<file path="src/rtl/offchip_arbiter.sv">
// Round-robin arbiter sharing one off-chip memory port between I-cache, D-cache and aux
// requesters; runs one full line transfer at a time with a ready watchdog.
module offchip_arbiter #(
    parameter int ADDR_W  = 32,
    parameter int LINE_W  = 128,
    parameter int TIMEOUT = 1023
) (
    input  logic                clk,
    input  logic                rst,
    input  logic [2:0]          req,
    input  logic [2:0]          we,
    input  logic [3*ADDR_W-1:0] addr,
    input  logic [3*LINE_W-1:0] wdata,
    output logic [2:0]          ack,
    output logic                err,
    output logic [LINE_W-1:0]   rdata,
    output logic [1:0]          grant_id,
    output logic                busy,
    output logic [ADDR_W-1:0]   offchip_mem_addr,
    output logic [LINE_W-1:0]   offchip_mem_wdata,
    output logic                offchip_mem_read_en,
    output logic                offchip_mem_write_en,
    input  logic [LINE_W-1:0]   offchip_mem_data,
    input  logic                offchip_mem_ready,
    output logic [1:0]          dbg_state
);

    // Handshake: req[i] is a level held with addr/we/wdata stable until ack[i] pulses for one
    // cycle; the requester drops req the cycle after ack or a fresh transfer is started.
    // Toward memory, read_en/write_en stay high until offchip_mem_ready completes the line.

    typedef enum logic [1:0] {
        ST_IDLE = 2'd0,
        ST_BUSY = 2'd1,
        ST_DONE = 2'd2
    } state_e;

    localparam int CNT_W = (TIMEOUT > 2) ? $clog2(TIMEOUT) : 1;
    localparam logic [CNT_W-1:0] CNT_LAST = CNT_W'((TIMEOUT > 0) ? TIMEOUT - 1 : 0);
    localparam bit WDOG_EN = (TIMEOUT != 0);
    localparam logic [ADDR_W-1:0] ALIGN_MASK = ~ADDR_W'(15);

    state_e             state_q, state_d;
    logic [1:0]         last_grant_q, last_grant_d;
    logic [CNT_W-1:0]   cnt_q, cnt_d;
    logic [2:0]         ack_q, ack_d;
    logic               err_q, err_d;
    logic [LINE_W-1:0]  rdata_q, rdata_d;
    logic [1:0]         grant_q, grant_d;
    logic [ADDR_W-1:0]  addr_q, addr_d;
    logic [LINE_W-1:0]  wdata_q, wdata_d;
    logic               rd_en_q, rd_en_d;
    logic               wr_en_q, wr_en_d;

    logic [1:0]         pri0, pri1, pri2;
    logic [1:0]         win;
    logic [ADDR_W-1:0]  sel_addr;
    logic [LINE_W-1:0]  sel_wdata;
    logic [2:0]         grant_oh;

    // Search starts at the port after the last one served, wrapping 2 -> 0.
    always_comb begin
        pri0 = 2'd0;
        pri1 = 2'd1;
        pri2 = 2'd2;
        case (last_grant_q)
            2'd0: begin pri0 = 2'd1; pri1 = 2'd2; pri2 = 2'd0; end
            2'd1: begin pri0 = 2'd2; pri1 = 2'd0; pri2 = 2'd1; end
            default: begin pri0 = 2'd0; pri1 = 2'd1; pri2 = 2'd2; end
        endcase
        if (req[pri0]) begin
            win = pri0;
        end else if (req[pri1]) begin
            win = pri1;
        end else begin
            win = pri2;
        end
        sel_addr  = addr[win*ADDR_W +: ADDR_W];
        sel_wdata = wdata[win*LINE_W +: LINE_W];
        grant_oh  = 3'b000;
        grant_oh[grant_q] = 1'b1;
    end

    always_comb begin
        state_d      = state_q;
        last_grant_d = last_grant_q;
        cnt_d        = cnt_q;
        ack_d        = ack_q;
        err_d        = err_q;
        rdata_d      = rdata_q;
        grant_d      = grant_q;
        addr_d       = addr_q;
        wdata_d      = wdata_q;
        rd_en_d      = rd_en_q;
        wr_en_d      = wr_en_q;
        case (state_q)
            ST_IDLE: begin
                if (|req) begin
                    state_d = ST_BUSY;
                    grant_d = win;
                    addr_d  = sel_addr & ALIGN_MASK;
                    wdata_d = sel_wdata;
                    wr_en_d = we[win];
                    rd_en_d = ~we[win];
                end
            end
            ST_BUSY: begin
                cnt_d = cnt_q + CNT_W'(1);
                if (offchip_mem_ready) begin
                    rd_en_d      = 1'b0;
                    wr_en_d      = 1'b0;
                    if (rd_en_q) begin
                        rdata_d = offchip_mem_data;
                    end
                    ack_d        = grant_oh;
                    err_d        = 1'b0;
                    last_grant_d = grant_q;
                    state_d      = ST_DONE;
                end else if (WDOG_EN && (cnt_q == CNT_LAST)) begin
                    // Watchdog: complete with err so the requester is never stranded.
                    rd_en_d      = 1'b0;
                    wr_en_d      = 1'b0;
                    ack_d        = grant_oh;
                    err_d        = 1'b1;
                    last_grant_d = grant_q;
                    state_d      = ST_DONE;
                end
            end
            ST_DONE: begin
                ack_d   = 3'b000;
                err_d   = 1'b0;
                cnt_d   = '0;
                state_d = ST_IDLE;
            end
            default: begin
                state_d = ST_IDLE;
            end
        endcase
    end

    always_ff @(posedge clk or negedge rst) begin
        if (!rst) begin
            state_q      <= ST_IDLE;
            last_grant_q <= 2'd2;
            cnt_q        <= '0;
            ack_q        <= 3'b000;
            err_q        <= 1'b0;
            rdata_q      <= '0;
            grant_q      <= 2'd0;
            addr_q       <= '0;
            wdata_q      <= '0;
            rd_en_q      <= 1'b0;
            wr_en_q      <= 1'b0;
        end else begin
            state_q      <= state_d;
            last_grant_q <= last_grant_d;
            cnt_q        <= cnt_d;
            ack_q        <= ack_d;
            err_q        <= err_d;
            rdata_q      <= rdata_d;
            grant_q      <= grant_d;
            addr_q       <= addr_d;
            wdata_q      <= wdata_d;
            rd_en_q      <= rd_en_d;
            wr_en_q      <= wr_en_d;
        end
    end

    assign ack                  = ack_q;
    assign err                  = err_q;
    assign rdata                = rdata_q;
    assign grant_id             = grant_q;
    assign busy                 = (state_q != ST_IDLE);
    assign offchip_mem_addr     = addr_q;
    assign offchip_mem_wdata    = wdata_q;
    assign offchip_mem_read_en  = rd_en_q;
    assign offchip_mem_write_en = wr_en_q;
    assign dbg_state            = state_q;

endmodule

</file>
<file path="config.mk">
export PLATFORM = ihp-sg13g2
export DESIGN_NAME = offchip_arbiter
export DESIGN_NICKNAME = d
export VERILOG_FILES = /design/src/rtl/offchip_arbiter.sv
export SDC_FILE = /design/constraint.sdc
export NUM_CORES = 1
export LEC_CHECK = 0
export BUFFER_PORTS_ARGS = -buffer_cell sg13g2_buf_2
export CORE_MARGIN = 22
export CORE_UTILIZATION = 36
export CTS_CLUSTER_DIAMETER = 120
export CTS_CLUSTER_SIZE = 7
export DETAILED_ROUTE_END_ITERATION = 16
export PLACE_DENSITY = 0.67
export SLEW_MARGIN = 20
export SYNTH_ARGS = -nofsm -noshare
export SYNTH_HDL_FRONTEND = slang
export SYNTH_SLANG_ARGS = --single-unit
</file>
<file path="constraint.sdc">
create_clock -name clk -period 1.54 [get_ports clk]
set_input_delay 0.308 -clock clk [delete_from_list [all_inputs] [get_ports clk]]
set_output_delay 0.308 -clock clk [all_outputs]
set_load 0.03 [all_outputs]
</file>
# Yosys cells after proc, flatten, opt, wreduce, memory -nomap -nowiden
# Index checks and enable logic that the tools add are counted.
# word_totals
reg_bits	306
inputBits	617
output_inout_bits	299
# classes
n_reduce_logical	14
n_addsub	1
mux	32
n_bitwise	1
n_lt_le_gt_ge	5
eq_ne	6
shifts	2
# op_table
operator	n
variable part select 384 x 10 -> 128 bit	1
variable part select 96 x 8 -> 32 bit	1
case mux 10 bit (2 select lines)	1
case mux 2 bit (2 select lines)	4
two-way mux 2 bit	7
less-than comparator 2 x 3 -> 1 bit, second input constant	4
adder 10 x 1 -> 10 bit, second input constant	1
equality test 10 bit, second input constant	1
two-way mux 1 bit	10
AND reduction 2 bit	4
nonzero test 2 bit	4
binary-select mux 1 bit (select 2 bit)	3
two-way mux 3 bit	2
case mux 1 bit (2 select lines)	3
case mux 3 bit (2 select lines)	1
AND reduction 3 bit	2
equality test 2 x 1 -> 1 bit, second input constant	2
logical NOT 2 bit	2
!= test 3 bit, second input constant	1
OR reduction 3 bit	1
demux 1 bit (select 2 bit)	1
equality test 2 bit, second input constant	1
>= comparator 2 x 1 -> 1 bit, second input constant	1
!= test 2 bit, second input constant	1
2 further kinds	2

# Longest topological paths before layout
# Gate-level depths: netlist (run 1).
# logic_depth
ltp_word	11
depth_mapped	10

# Least setup slack after synthesis (run 1)
# No wires, ideal clock.
# synth_path
kind	reg-to-reg
from	register state_q[1] (netlist: dbg_state[1])
to	register addr_q[11] (netlist: offchip_mem_addr[11])
path_buffers	3
setup_slack_ns	0.147
synth_period_minus_slack_ns	1.393
required_time_ns	1.410
arrival_time_ns	1.262
setup_time_ns	0.130
path_stages_with_launch	9
path_cell_list	dfrbpq_1 > or2_1 > or2_1 > buf_4 > nor4_2 > buf_8 > buf_8 > a22oi_1 > o21ai_1
# synth_via
elab_chain_cells	2
# synth_rtl
item	line_no	text
from (decl)	43	state_e state_q, state_d;
from (signal assigned)	155	state_q <= state_d;
logical NOT 2 bit	96	case (state_q)
AND reduction 2 bit (no source line)	-	
to (signal assigned)	162	addr_q <= addr_d;
to (decl)	50	logic [ADDR_W-1:0] addr_q, addr_d;
# Every way passes these cells.
# A chain may end at the register's enable or synchronous reset.

# Final worst setup path (run 1)
# layout_path
from	register last_grant_q[0]
to	register wdata_q[68] (netlist: offchip_mem_wdata[68])
# layout_via
elab_chain_cells	7
elab_cells_between_ends	12
cone_classes	1 x eq/ne; 1 x shift; 9 x mux; 1 x reduce/logical
# layout_rtl
item	line_no	text
from (decl)	44	logic [1:0] last_grant_q, last_grant_d;
from (signal assigned)	156	last_grant_q <= last_grant_d;
equality test 2 x 1 -> 1 bit / logical NOT 2 bit (equally long branches)	66	case (last_grant_q)
case mux 2 bit (2 select lines)	66	
binary-select mux 1 bit (select 2 bit)	73	end else if (req[pri1]) begin
two-way mux 1 bit (not written as such)	73	
two-way mux 2 bit	73	
two-way mux 2 bit (*)	71	if (req[pri0]) begin
variable part select 384 x 10 -> 128 bit (*)	79	sel_wdata = wdata[win*LINE_W +: LINE_W];
to (signal assigned)	163	wdata_q <= wdata_d;
to (decl)	51	logic [LINE_W-1:0] wdata_q, wdata_d;
# Every way passes the cells marked *; elsewhere a longest branch is shown, timed or not. The select of a mux whose other input is x is not followed.

==> results of run 1 <==
[worst max-delay path, stage by stage, from the launching register on]
cell and delay, ns:
dfrbpq_1 0.21, nand2b_2 0.13, a21o_2 0.17, nor4_2 0.18
buf_8 0.13, buf_2 0.10, buf_8 0.09, buf_2 0.14
a22oi_1 0.12, o21ai_1 0.05
[worst paths after layout]
| kind | start | to | slack (ns) | depth (start not counted) |
|---|---|---|---|---|
| min reg2reg | offchip_mem_wdata[125]$_DFFE_PN0P_ | offchip_mem_wdata[125]$_DFFE_PN0P_ | 0.29 | 2 |
| max reg2reg | last_grant_q[0]$_DFFE_PN0P_ | offchip_mem_wdata[68]$_DFFE_PN0P_ | 0.08 | 9 |
| min in group asynchronous | rst | rdata[7]$_DFFE_PN0P_ | 0.27 | 1 |
| max in group asynchronous | rst | rdata[26]$_DFFE_PN0P_ | 0.64 | 5 |
| min | offchip_mem_data[117] | rdata[117]$_DFFE_PN0P_ | 0.17 | 2 |
| max | last_grant_q[0]$_DFFE_PN0P_ | offchip_mem_wdata[68]$_DFFE_PN0P_ | 0.08 | 9 |
[stage by stage]
stage,cells,setup TNS (ns),setup slack (ns),cell area [um2],utilization (%)
after floorplan,1271,0,0.147,26400,-
after global placement,2303,0,0.0307,35800,49.4
after detailed placement,2306,-5.34,-0.201,35800,49.4
after CTS,2364,0,0.0185,38200,52.7
after global routing,2366,-0.0455,-0.0123,38300,52.8
final,2366,0,0.0789,38300,52.8
[kinds of logic after synthesis]
family | Yosys count
other cells | 1
flops | 306
mux | 287
compound gates | 346
buf+inv | 268
simple gates | 60
[power groups by stage]
stage | clock network (uW) | registers, uW | logic [uW]
2_1_floorplan | 0 | 20700 | 5690
3_3_place_gp | 0 | 17400 | 15400
3_5_place_dp | 0 | 17500 | 15500
4_1_cts | 7430 | 17500 | 15600
5_1_grt | 7710 | 17800 | 16600
6_report | 7370 | 17500 | 15600
[cells in the final DEF (no fill, tap or decap), drive strengths merged, types with 4 or more instances in the layout]
cell type / count
buf: 1194
dfrbpq: 306
mux2: 287
o21ai: 173
inv: 169
a22oi: 157
nand2: 14
nand3: 12
a21o: 8
nor2: 7
nor3: 6
a21oi: 6
or2: 4
tielo: 4
[sequential cells by signal, summed over array words and instances, names as in the netlist]
register              count
ack                       3
rdata                   128
offchip_mem_write_en      1
offchip_mem_addr         28
offchip_mem_read_en       1
offchip_mem_wdata       128
last_grant_q              2
err                       1
grant_id                  2
cnt_q                    10
dbg_state                 2
[per-layer routing]
| metal | global-route usage (%) | vias up | part of all wire (%) |
|---|---|---|---|
| Metal1 | - | 6914 | - |
| Metal2 | 26.4 | 6679 | 47 |
| Metal3 | 21.8 | 273 | 51 |
| Metal4 | 0.415 | 2 | 2.3 |
| Metal5 | 0 | - | 0.0052 |
[final cells by class]
cell class                 instances  area (um2)
multi-input combinational        693        9230
sequential                       306       15000
tie                                4        29.0
inverter                         168         914
clock buffer                      57        2390
fill                            3917       34200
clock inverter                     1        7.26
timing repair buffer            1137       10700
[timing repair]
| item | CTS | global route |
|---|---|---|
| hold buffers | 0 | 0 |
| gates cloned | 0 | 0 |
| pin swaps | 0 | 2 |
| gates resized for setup | 3 | 7 |
| endpoints found under the setup margin | 29 | 29 |
| setup buffers | 0 | 2 |
==> flow_summary_export.csv, run 1 <==
group,metric,value,unit
pwr,power.leakage,2.47,uW
die,taps,0,
cells_and_area,syn_to_final_growth,45.3,%
routing,wl_per_cell,40.7,um
clock_network,cts_buffers,53,
grt,overflow,0,
routing,wl_metal4,2.19,mm
routing,dr.pass1.iters,4,
synth,ys_seq_elements,306,
synth,synth_xor_area_share,0,%
synth,synth_area,26400,um2
routing,wl,96.2,mm
setup_path,cp_max_fo,8,
synth,synthDominantCellAreaShare,56.9,%
clock_network,clock_latency,0.33,ns
die,core_area,72500,um2
setup_path,critPathKind,"register to register",
sta,clock_skew,0.00705,ns
cells_and_area,layout-drive-gt1-share,45.6,%
min_path,min_path_type,"input pin to register",
grt,grt_max_degree,9,
sta,max_slew_margin,87.5,%
routing,vias,13900,
clock_network,clock-sinks,306,
routing,route.detailed.drc,0,
synth,syn_inst,1268,
sta,finalSetupViolCount,0,
pwr,powerDensity,1060,nW/um2
synth,yosysTopAreaCell,"dfrbpq_1",
grt,grtUsageTotal,12.0,%
pwr,power_switching,13100,uW
setup_path,worstPathRequired,1.74,ns
die,fp.dieW,315,um
synth,synthFlopType,"dfrbpq_1",
clock_network,clock_path_buffers,3,
sta,fmax,0.684,GHz
clock_network,cts.clk_slew.worst_paths,0.02,ns
run_status,status,"finished clean",
sta,hold_slack,0.166,ns
die,fp.dieH,315,um
synth,synth_comb_area_leader,"multiplexers",
die,start_util,36.4,%
grt,antenna_found_initial,0,
synth,ys_seq_area_share,56.9,%
clock_network,cts_tree,"built",
synth,netlist_top_cells_area,"dfrbpq_1 57%, mux2_1 20%, a22oi_1 6.5%, o21ai_1 6.0%, inv_1 3.5%",
synth,ys_types,26,
die,io_pins,916,
synth,avgSynthCellArea,20.8,um2
sta,worst_pin_slew,0.314,ns
sta,drv_slew,0,
synth,synthSimpleGateAreaFrac,2.11,%
sta,period_share,94.9,%
sta,finalCriticalPeriod,1.46,ns
pwr,pwr-share-comb,38.6,%
setup_path,start_kind,"register",
sta,hold_violations,0,
synth,ys_top_cells_by_count,"306 x dfrbpq_1, 287 x mux2_1, 173 x o21ai_1",
clock_network,h-tree-depth,3,
pwr,power,40500,uW
grt,grt_pass1_wl,129,mm
synth,synth_compound_area_share,13.1,%
pwr,peakVddDrop,24.1,mV
clock_network,cts_root_buffer,"buf_8",
placement,gp_congestion,0.704,
routing,via_per_inst,5.86,
placement,post-dp-hpwl,83.0,mm
cells_and_area,fin_nets,2980,
die,die-area,99000,um2
routing,wl_metal2,45.4,mm
run,cap_violations,0,
grt,grt_pass1_vias,14900,
pwr,power_frac_seq,43.2,%
synth,synth_mux_area_share,19.8,%
pwr,p_int,27400,uW
synth,synth.most_common_cell,"dfrbpq_1",
pwr,power_switching_share,32.3,%
die,num_rows,71,
setup_path,cp.arrival,1.66,ns
pwr,pwr-share-clk,18.2,%
sta,drv_fanout,0,
cells_and_area,antennaDiodeCount,0,
routing,drtIter0Drc,705,
synth,yosysWarnings,1,
setup_path,end_kind,"register",
placement,port_buffers,899,
routing,wl_metal3,48.6,mm
routing,ant_nets,0,
Power figures use the tool's default switching activity.
==> inputs of run 2 (changes only) <==
- CORE_AREA: not set -> 22 22 288 291
- CORE_MARGIN: 22 -> not set
- CORE_UTILIZATION: 36 -> not set
- DIE_AREA: not set -> 0 0 310 313
- PLACE_DENSITY: 0.67 -> 0.69
==> run 2 against run 1 <==
Clock-buffer cell count did not move. Critical path type unchanged. Highest routed layer unchanged. Largest power group unchanged. Sequential share of layout area shrank 0.17 points. Sequential power about the same.
==> flow_summary_export.csv, run 2 (synthesis gave the netlist of run 1 again) <==
group,metric,value,unit
run_status,status,"finished clean",
routing,vias,14000,
cells_and_area,final_common_cell,"buf_2",
grt,grt_max_degree,9,
grt,overflow,0,
clock_network,h-tree-depth,3,
pwr,power.leakage,2.33,uW
clock_network,cts_hold_buf,0,
sta,fmax,0.685,GHz
cells_and_area,final_cells,2369,
pwr,powerDensity,1060,nW/um2
placement,dpl_cell_area,35900,um2
cells_and_area,antennaDiodeCount,0,
cells_and_area,fin_nets,2983,
grt,grtUsagemetal4,0.388,%
grt,grt_pass1_wl,131,mm
sta,max_slew_margin,86.1,%
die,taps,0,
clock_network,cts_root_buffer,"buf_8",
min_path,min_path_type,"input pin to register",
die,io_pins,916,
setup_path,end_kind,"register",
sta,worst_pin_slew,0.349,ns
setup_path,critPathKind,"register to register",
sta,finalCriticalPeriod,1.46,ns
setup_path,start_kind,"register",
routing,wl_per_cell,40.9,um
placement,port_buffers,899,
clock_network,cts_tree,"built",
clock_network,clock_path_buffers,3,
routing,drtIter0Drc,773,
cells_and_area,layout-drive-gt1-share,45.8,%
grt,grt.busiest_layer,"Metal2",
sta,finalSetupViolCount,0,
die,num_rows,70,
grt,antenna_found_initial,0,
die,die-area,97000,um2
cells_and_area,syn_to_final_growth,46.0,%
placement,gp_congestion,0.723,
die,fp.dieW,310,um
clock_network,clock-sinks,306,
placement,dp_cells,2303,
sta,clock_skew,0.00760,ns
clock_network,clock_latency,0.33,ns
run,cap_violations,0,
sta,hold_violations,0,
routing,ant_nets,0,
grt,use_metal3,22.4,%
sta,drv_fanout,0,
sta,drv_slew,0,
grt,grt_pass1_vias,15000,
cells_and_area,fin_util,54.7,%
setup_path,worstPathRequired,1.74,ns
cells_and_area,stdcell_area,38500,um2
sta,hold_slack,0.153,ns
placement,post-dp-hpwl,83.3,mm
routing,route.detailed.drc,0,
clock_network,cts.clk_slew.worst_paths,0.03,ns
sta,rsz0062_at_grt,"yes",
pwr,power,40700,uW
grt,grtUsageTotal,12.5,%
clock_network,cts_buffers,53,
pwr,peakVddDrop,12.2,mV
routing,via_per_inst,5.93,
die,start_util,37.5,%
die,core_area,70400,um2
routing,dr.pass1.iters,5,
setup_path,cp.arrival,1.66,ns
cells_and_area,final_cell_mix,"950 x buf_2, 303 x dfrbpq_1, 287 x mux2_1, 173 x o21ai_1, 168 x inv_1",
routing,wl,96.8,mm
setup_path,cp_max_fo,8,
die,fp.dieH,313,um
grt,grt_util_metal2,27.5,%
sta,period_share,94.8,%
run 2: area by class of cell:
cell class | count | area, um2
multi-input cells | 693 | 9230
repair buffers | 1140 | 10900
fillers | 3701 | 31900
clock inverters | 1 | 7.26
clock buffers | 57 | 2390
tie cells | 4 | 29.0
inverters | 168 | 914
flip-flops and latches | 306 | 15000
run 2: path summary, 6_finish.rpt:
| kind | from | slack, ns | depth (start not counted) | to |
|---|---|---|---|---|
| hold / removal | offchip_mem_ready | 0.15 | 2 | err$_DFFE_PN0P_ |
| max in group asynchronous | rst | 0.79 | 4 | rdata[98]$_DFFE_PN0P_ |
| hold reg to reg | err$_DFFE_PN0P_ | 0.29 | 2 | err$_DFFE_PN0P_ |
| setup reg to reg | dbg_state[1]$_DFFE_PN0P_ | 0.08 | 10 | offchip_mem_wdata[5]$_DFFE_PN0P_ |
| min in group asynchronous | rst | 0.28 | 2 | offchip_mem_wdata[55]$_DFFE_PN0P_ |
| setup / recovery | dbg_state[1]$_DFFE_PN0P_ | 0.08 | 10 | offchip_mem_wdata[5]$_DFFE_PN0P_ |
run 2: worst max-delay path, stage by stage, from the launching register on:
cell	delay (ns)
dfrbpq_2	0.20
or2_1	0.15
or2_1	0.16
nor4_2	0.21
buf_8	0.13
buf_8	0.07
buf_8	0.07
buf_2	0.08
buf_2	0.12
a22oi_1	0.11
o21ai_1	0.05
run 2: metrics by stage:
| step | TNS, ns | setup WS (ns) |
|---|---|---|
| 6_report | 0 | 0.0805 |
| 5_1_grt | 0 | 0.000520 |
| 3_3_place_gp | -7.49 | -0.130 |
| 4_1_cts | 0 | 0.0106 |
| 3_5_place_dp | -7.57 | -0.185 |
| 2_1_floorplan | 0 | 0.147 |
run 2: timing repair:
action,in CTS,in global routing
pin swaps,3,7
hold endpoints to repair,0,0
setup buffers,4,4
setup endpoints to repair,29,90
resized for setup,5,13
run 2: metal layers:
| layer | wire length [um] | part of all wire [%] |
|---|---|---|
| Metal3 | 48400 | 50 |
| Metal2 | 45400 | 47 |
| Metal4 | 2790 | 2.9 |
| Metal5 | 264 | 0.27 |
run 2: report_power, final:
| part | internal, uW | switching [uW] |
|---|---|---|
| clock | 4930 | 2440 |
| sequential | 16200 | 1330 |
| combinational | 6510 | 9350 |
| total | 27600 | 13100 |
==> inputs of run 3 (changes only) <==
--- a/config.mk
+++ b/config.mk
@@ -13,4 +13,5 @@
 export DIE_AREA = 0 0 310 313
 export PLACE_DENSITY = 0.69
+export SETUP_SLACK_MARGIN = 0.02
 export SLEW_MARGIN = 20
 export SYNTH_ARGS = -nofsm -noshare
==> constraint.sdc (replaced) <==
create_clock -name clk -period 1.54 [get_ports clk]
set_input_delay 0.154 -clock clk [delete_from_list [all_inputs] [get_ports clk]]
set_output_delay 0.154 -clock clk [all_outputs]
set_load 0.03 [all_outputs]
==> run 3 against run 2 <==
Combinational power about the same. Via count increased by 10%. Clock-buffer cell count unchanged. Final cell count increased by 6.4%. Global-route usage increased by 1.0 points. Sequential power about the same. First-iteration DRC count increased by 24%. Critical path depth decreased by 1. Register-to-register slack about the same. Routed wire length increased by 12%. Utilization increased by 2.8 points. Worst setup slack improved by 0.010 ns. Largest cell class unchanged. Highest routed layer unchanged.
==> flow_summary_export.csv, run 3 (synthesis gave the netlist of run 1 again) <==
group,metric,value,unit
placement,dpl_cell_area,35500,um2
cells_and_area,final_common_cell,"buf_2",
pwr,powerDensity,1020,nW/um2
setup_path,start_kind,"register",
cells_and_area,syn_to_final_growth,53.4,%
clock_network,clock_path_buffers,3,
cells_and_area,final_cell_mix,"956 x buf_2, 305 x dfrbpq_1, 287 x mux2_1, 173 x o21ai_1, 168 x inv_1",
routing,route.detailed.drc,0,
setup_path,end_kind,"register",
cells_and_area,nFillCells,3422,
routing,vias,15500,
setup_path,worstPathRequired,1.74,ns
placement,post-dp-hpwl,83.1,mm
clock_network,cts_root_buffer,"buf_8",
routing,wl,108,mm
sta,max_slew_margin,84.8,%
die,die-area,97000,um2
die,core_area,70400,um2
die,taps,0,
setup_path,cp.arrival,1.65,ns
clock_network,cts_buffers,53,
run_status,status,"finished clean",
routing,via_per_inst,6.14,
setup_path,critPathKind,"register to register",
sta,hold_violations,0,
run,cap_violations,0,
grt,grt_pass1_vias,16000,
clock_network,cts.clk_slew.worst_paths,0.03,ns
pwr,power,41200,uW
sta,worst_pin_slew,0.381,ns
cells_and_area,antennaDiodeCount,0,
clock_network,h-tree-depth,3,
min_path,min_path_type,"input pin to register",
cells_and_area,layout-drive-gt1-share,41.7,%
routing,dr.pass1.iters,4,
pwr,power.leakage,2.28,uW
sta,fmax,0.690,GHz
grt,grtUsageTotal,13.5,%
cells_and_area,fin_nets,3134,
routing,drtIter0Drc,955,
grt,overflow,0,
grt,grt_pass1_wl,143,mm
cells_and_area,stdcell_area,40400,um2
setup_path,cp_max_fo,8,
sta,clock_skew,0.0143,ns
die,fp.dieH,313,um
placement,port_buffers,899,
routing,wl_per_cell,43.0,um
sta,hold_slack,0.0267,ns
grt,grt_max_degree,13,
routing,ant_nets,0,
die,start_util,37.5,%
die,fp.dieW,310,um
die,io_pins,916,
sta,finalCriticalPeriod,1.45,ns
sta,drv_fanout,0,
clock_network,cts_tree,"built",
pwr,peakVddDrop,17.5,mV
sta,period_share,94.1,%
sta,finalSetupViolCount,0,
clock_network,clock-sinks,306,
placement,gp_congestion,0.728,
die,num_rows,70,
sta,rsz0062_at_grt,"yes",
grt,antenna_found_initial,0,
sta,drv_slew,0,
clock_network,clock_latency,0.34,ns
[run 3: changes by cell type in the layout (fill, tap and decap cells not counted), sizes merged]
cell / before / now
buf: 1197 / 1198
dlygate4sd3: 0 / 150
[run 3: final cells by class]
type,instances,area [um2],share of cell area (%)
clock buffers,57,2390,5.91
multi-input cells,693,9230,22.8
inverters,168,914,2.26
repair buffers,1291,12900,31.9
clock inverters,1,7.26,0.0179
flip-flops and latches,306,15000,37.1
tie cells,4,29.0,0.0718
[run 3: routing by layer]
layer	track usage (%)	vias up	wire length (um)
Metal3	23.3	688	51400
Metal2	30.6	7523	51100
Metal5	0.286	-	537
Metal1	-	7219	-
Metal4	0.680	36	5320
[run 3: through the flow]
step,TNS (ns),utilization [%],std cells,setup WS (ns)
6_report,0,57.5,2520,0.0908
5_1_grt,0,57.5,2520,0.00552
4_1_cts,0,57.0,2502,0.0553
3_5_place_dp,-1.52,50.4,2307,-0.225
3_3_place_gp,0,50.4,2305,0.0586
2_1_floorplan,0,-,1271,0.147
[run 3: path summary, 6_finish.rpt]
check | startpoint | end | slack (ns) | depth (start not counted)
setup / recovery | last_grant_q[0]$_DFFE_PN0P_ | offchip_mem_wdata[9]$_DFFE_PN0P_ | 0.09 | 9
max in group asynchronous | rst | rdata[18]$_DFFE_PN0P_ | 0.82 | 4
hold / removal | wdata[187] | offchip_mem_wdata[59]$_DFFE_PN0P_ | 0.03 | 3
hold reg to reg | offchip_mem_wdata[125]$_DFFE_PN0P_ | offchip_mem_wdata[125]$_DFFE_PN0P_ | 0.29 | 2
setup reg to reg | last_grant_q[0]$_DFFE_PN0P_ | offchip_mem_wdata[9]$_DFFE_PN0P_ | 0.09 | 9
min in group asynchronous | rst | offchip_mem_wdata[64]$_DFFE_PN0P_ | 0.25 | 2
[run 3: report_power, final]
group | internal (uW) | total [uW] | switching (uW)
registers | 16200 | 17700 | 1550
logic | 6310 | 16000 | 9720
clock network | 4930 | 7500 | 2570
[run 3: what timing repair did]
item | 4_1_cts | 5_1_grt
setup buffers | 1 | 3
hold endpoints to repair | 137 | 13
hold buffers | 137 | 13
gates resized for setup | 3 | 14
setup endpoints to repair | 14 | 82
pin swaps | 0 | 3
[run 3: worst max-delay path, stage by stage, from the launching register on]
cell and delay, ns:
dfrbpq_1 0.21, nand2b_2 0.11, a21o_1 0.16, buf_8 0.13, buf_8 0.10, buf_4 0.09
buf_2 0.15, mux2_1 0.20, a22oi_1 0.11, o21ai_1 0.06
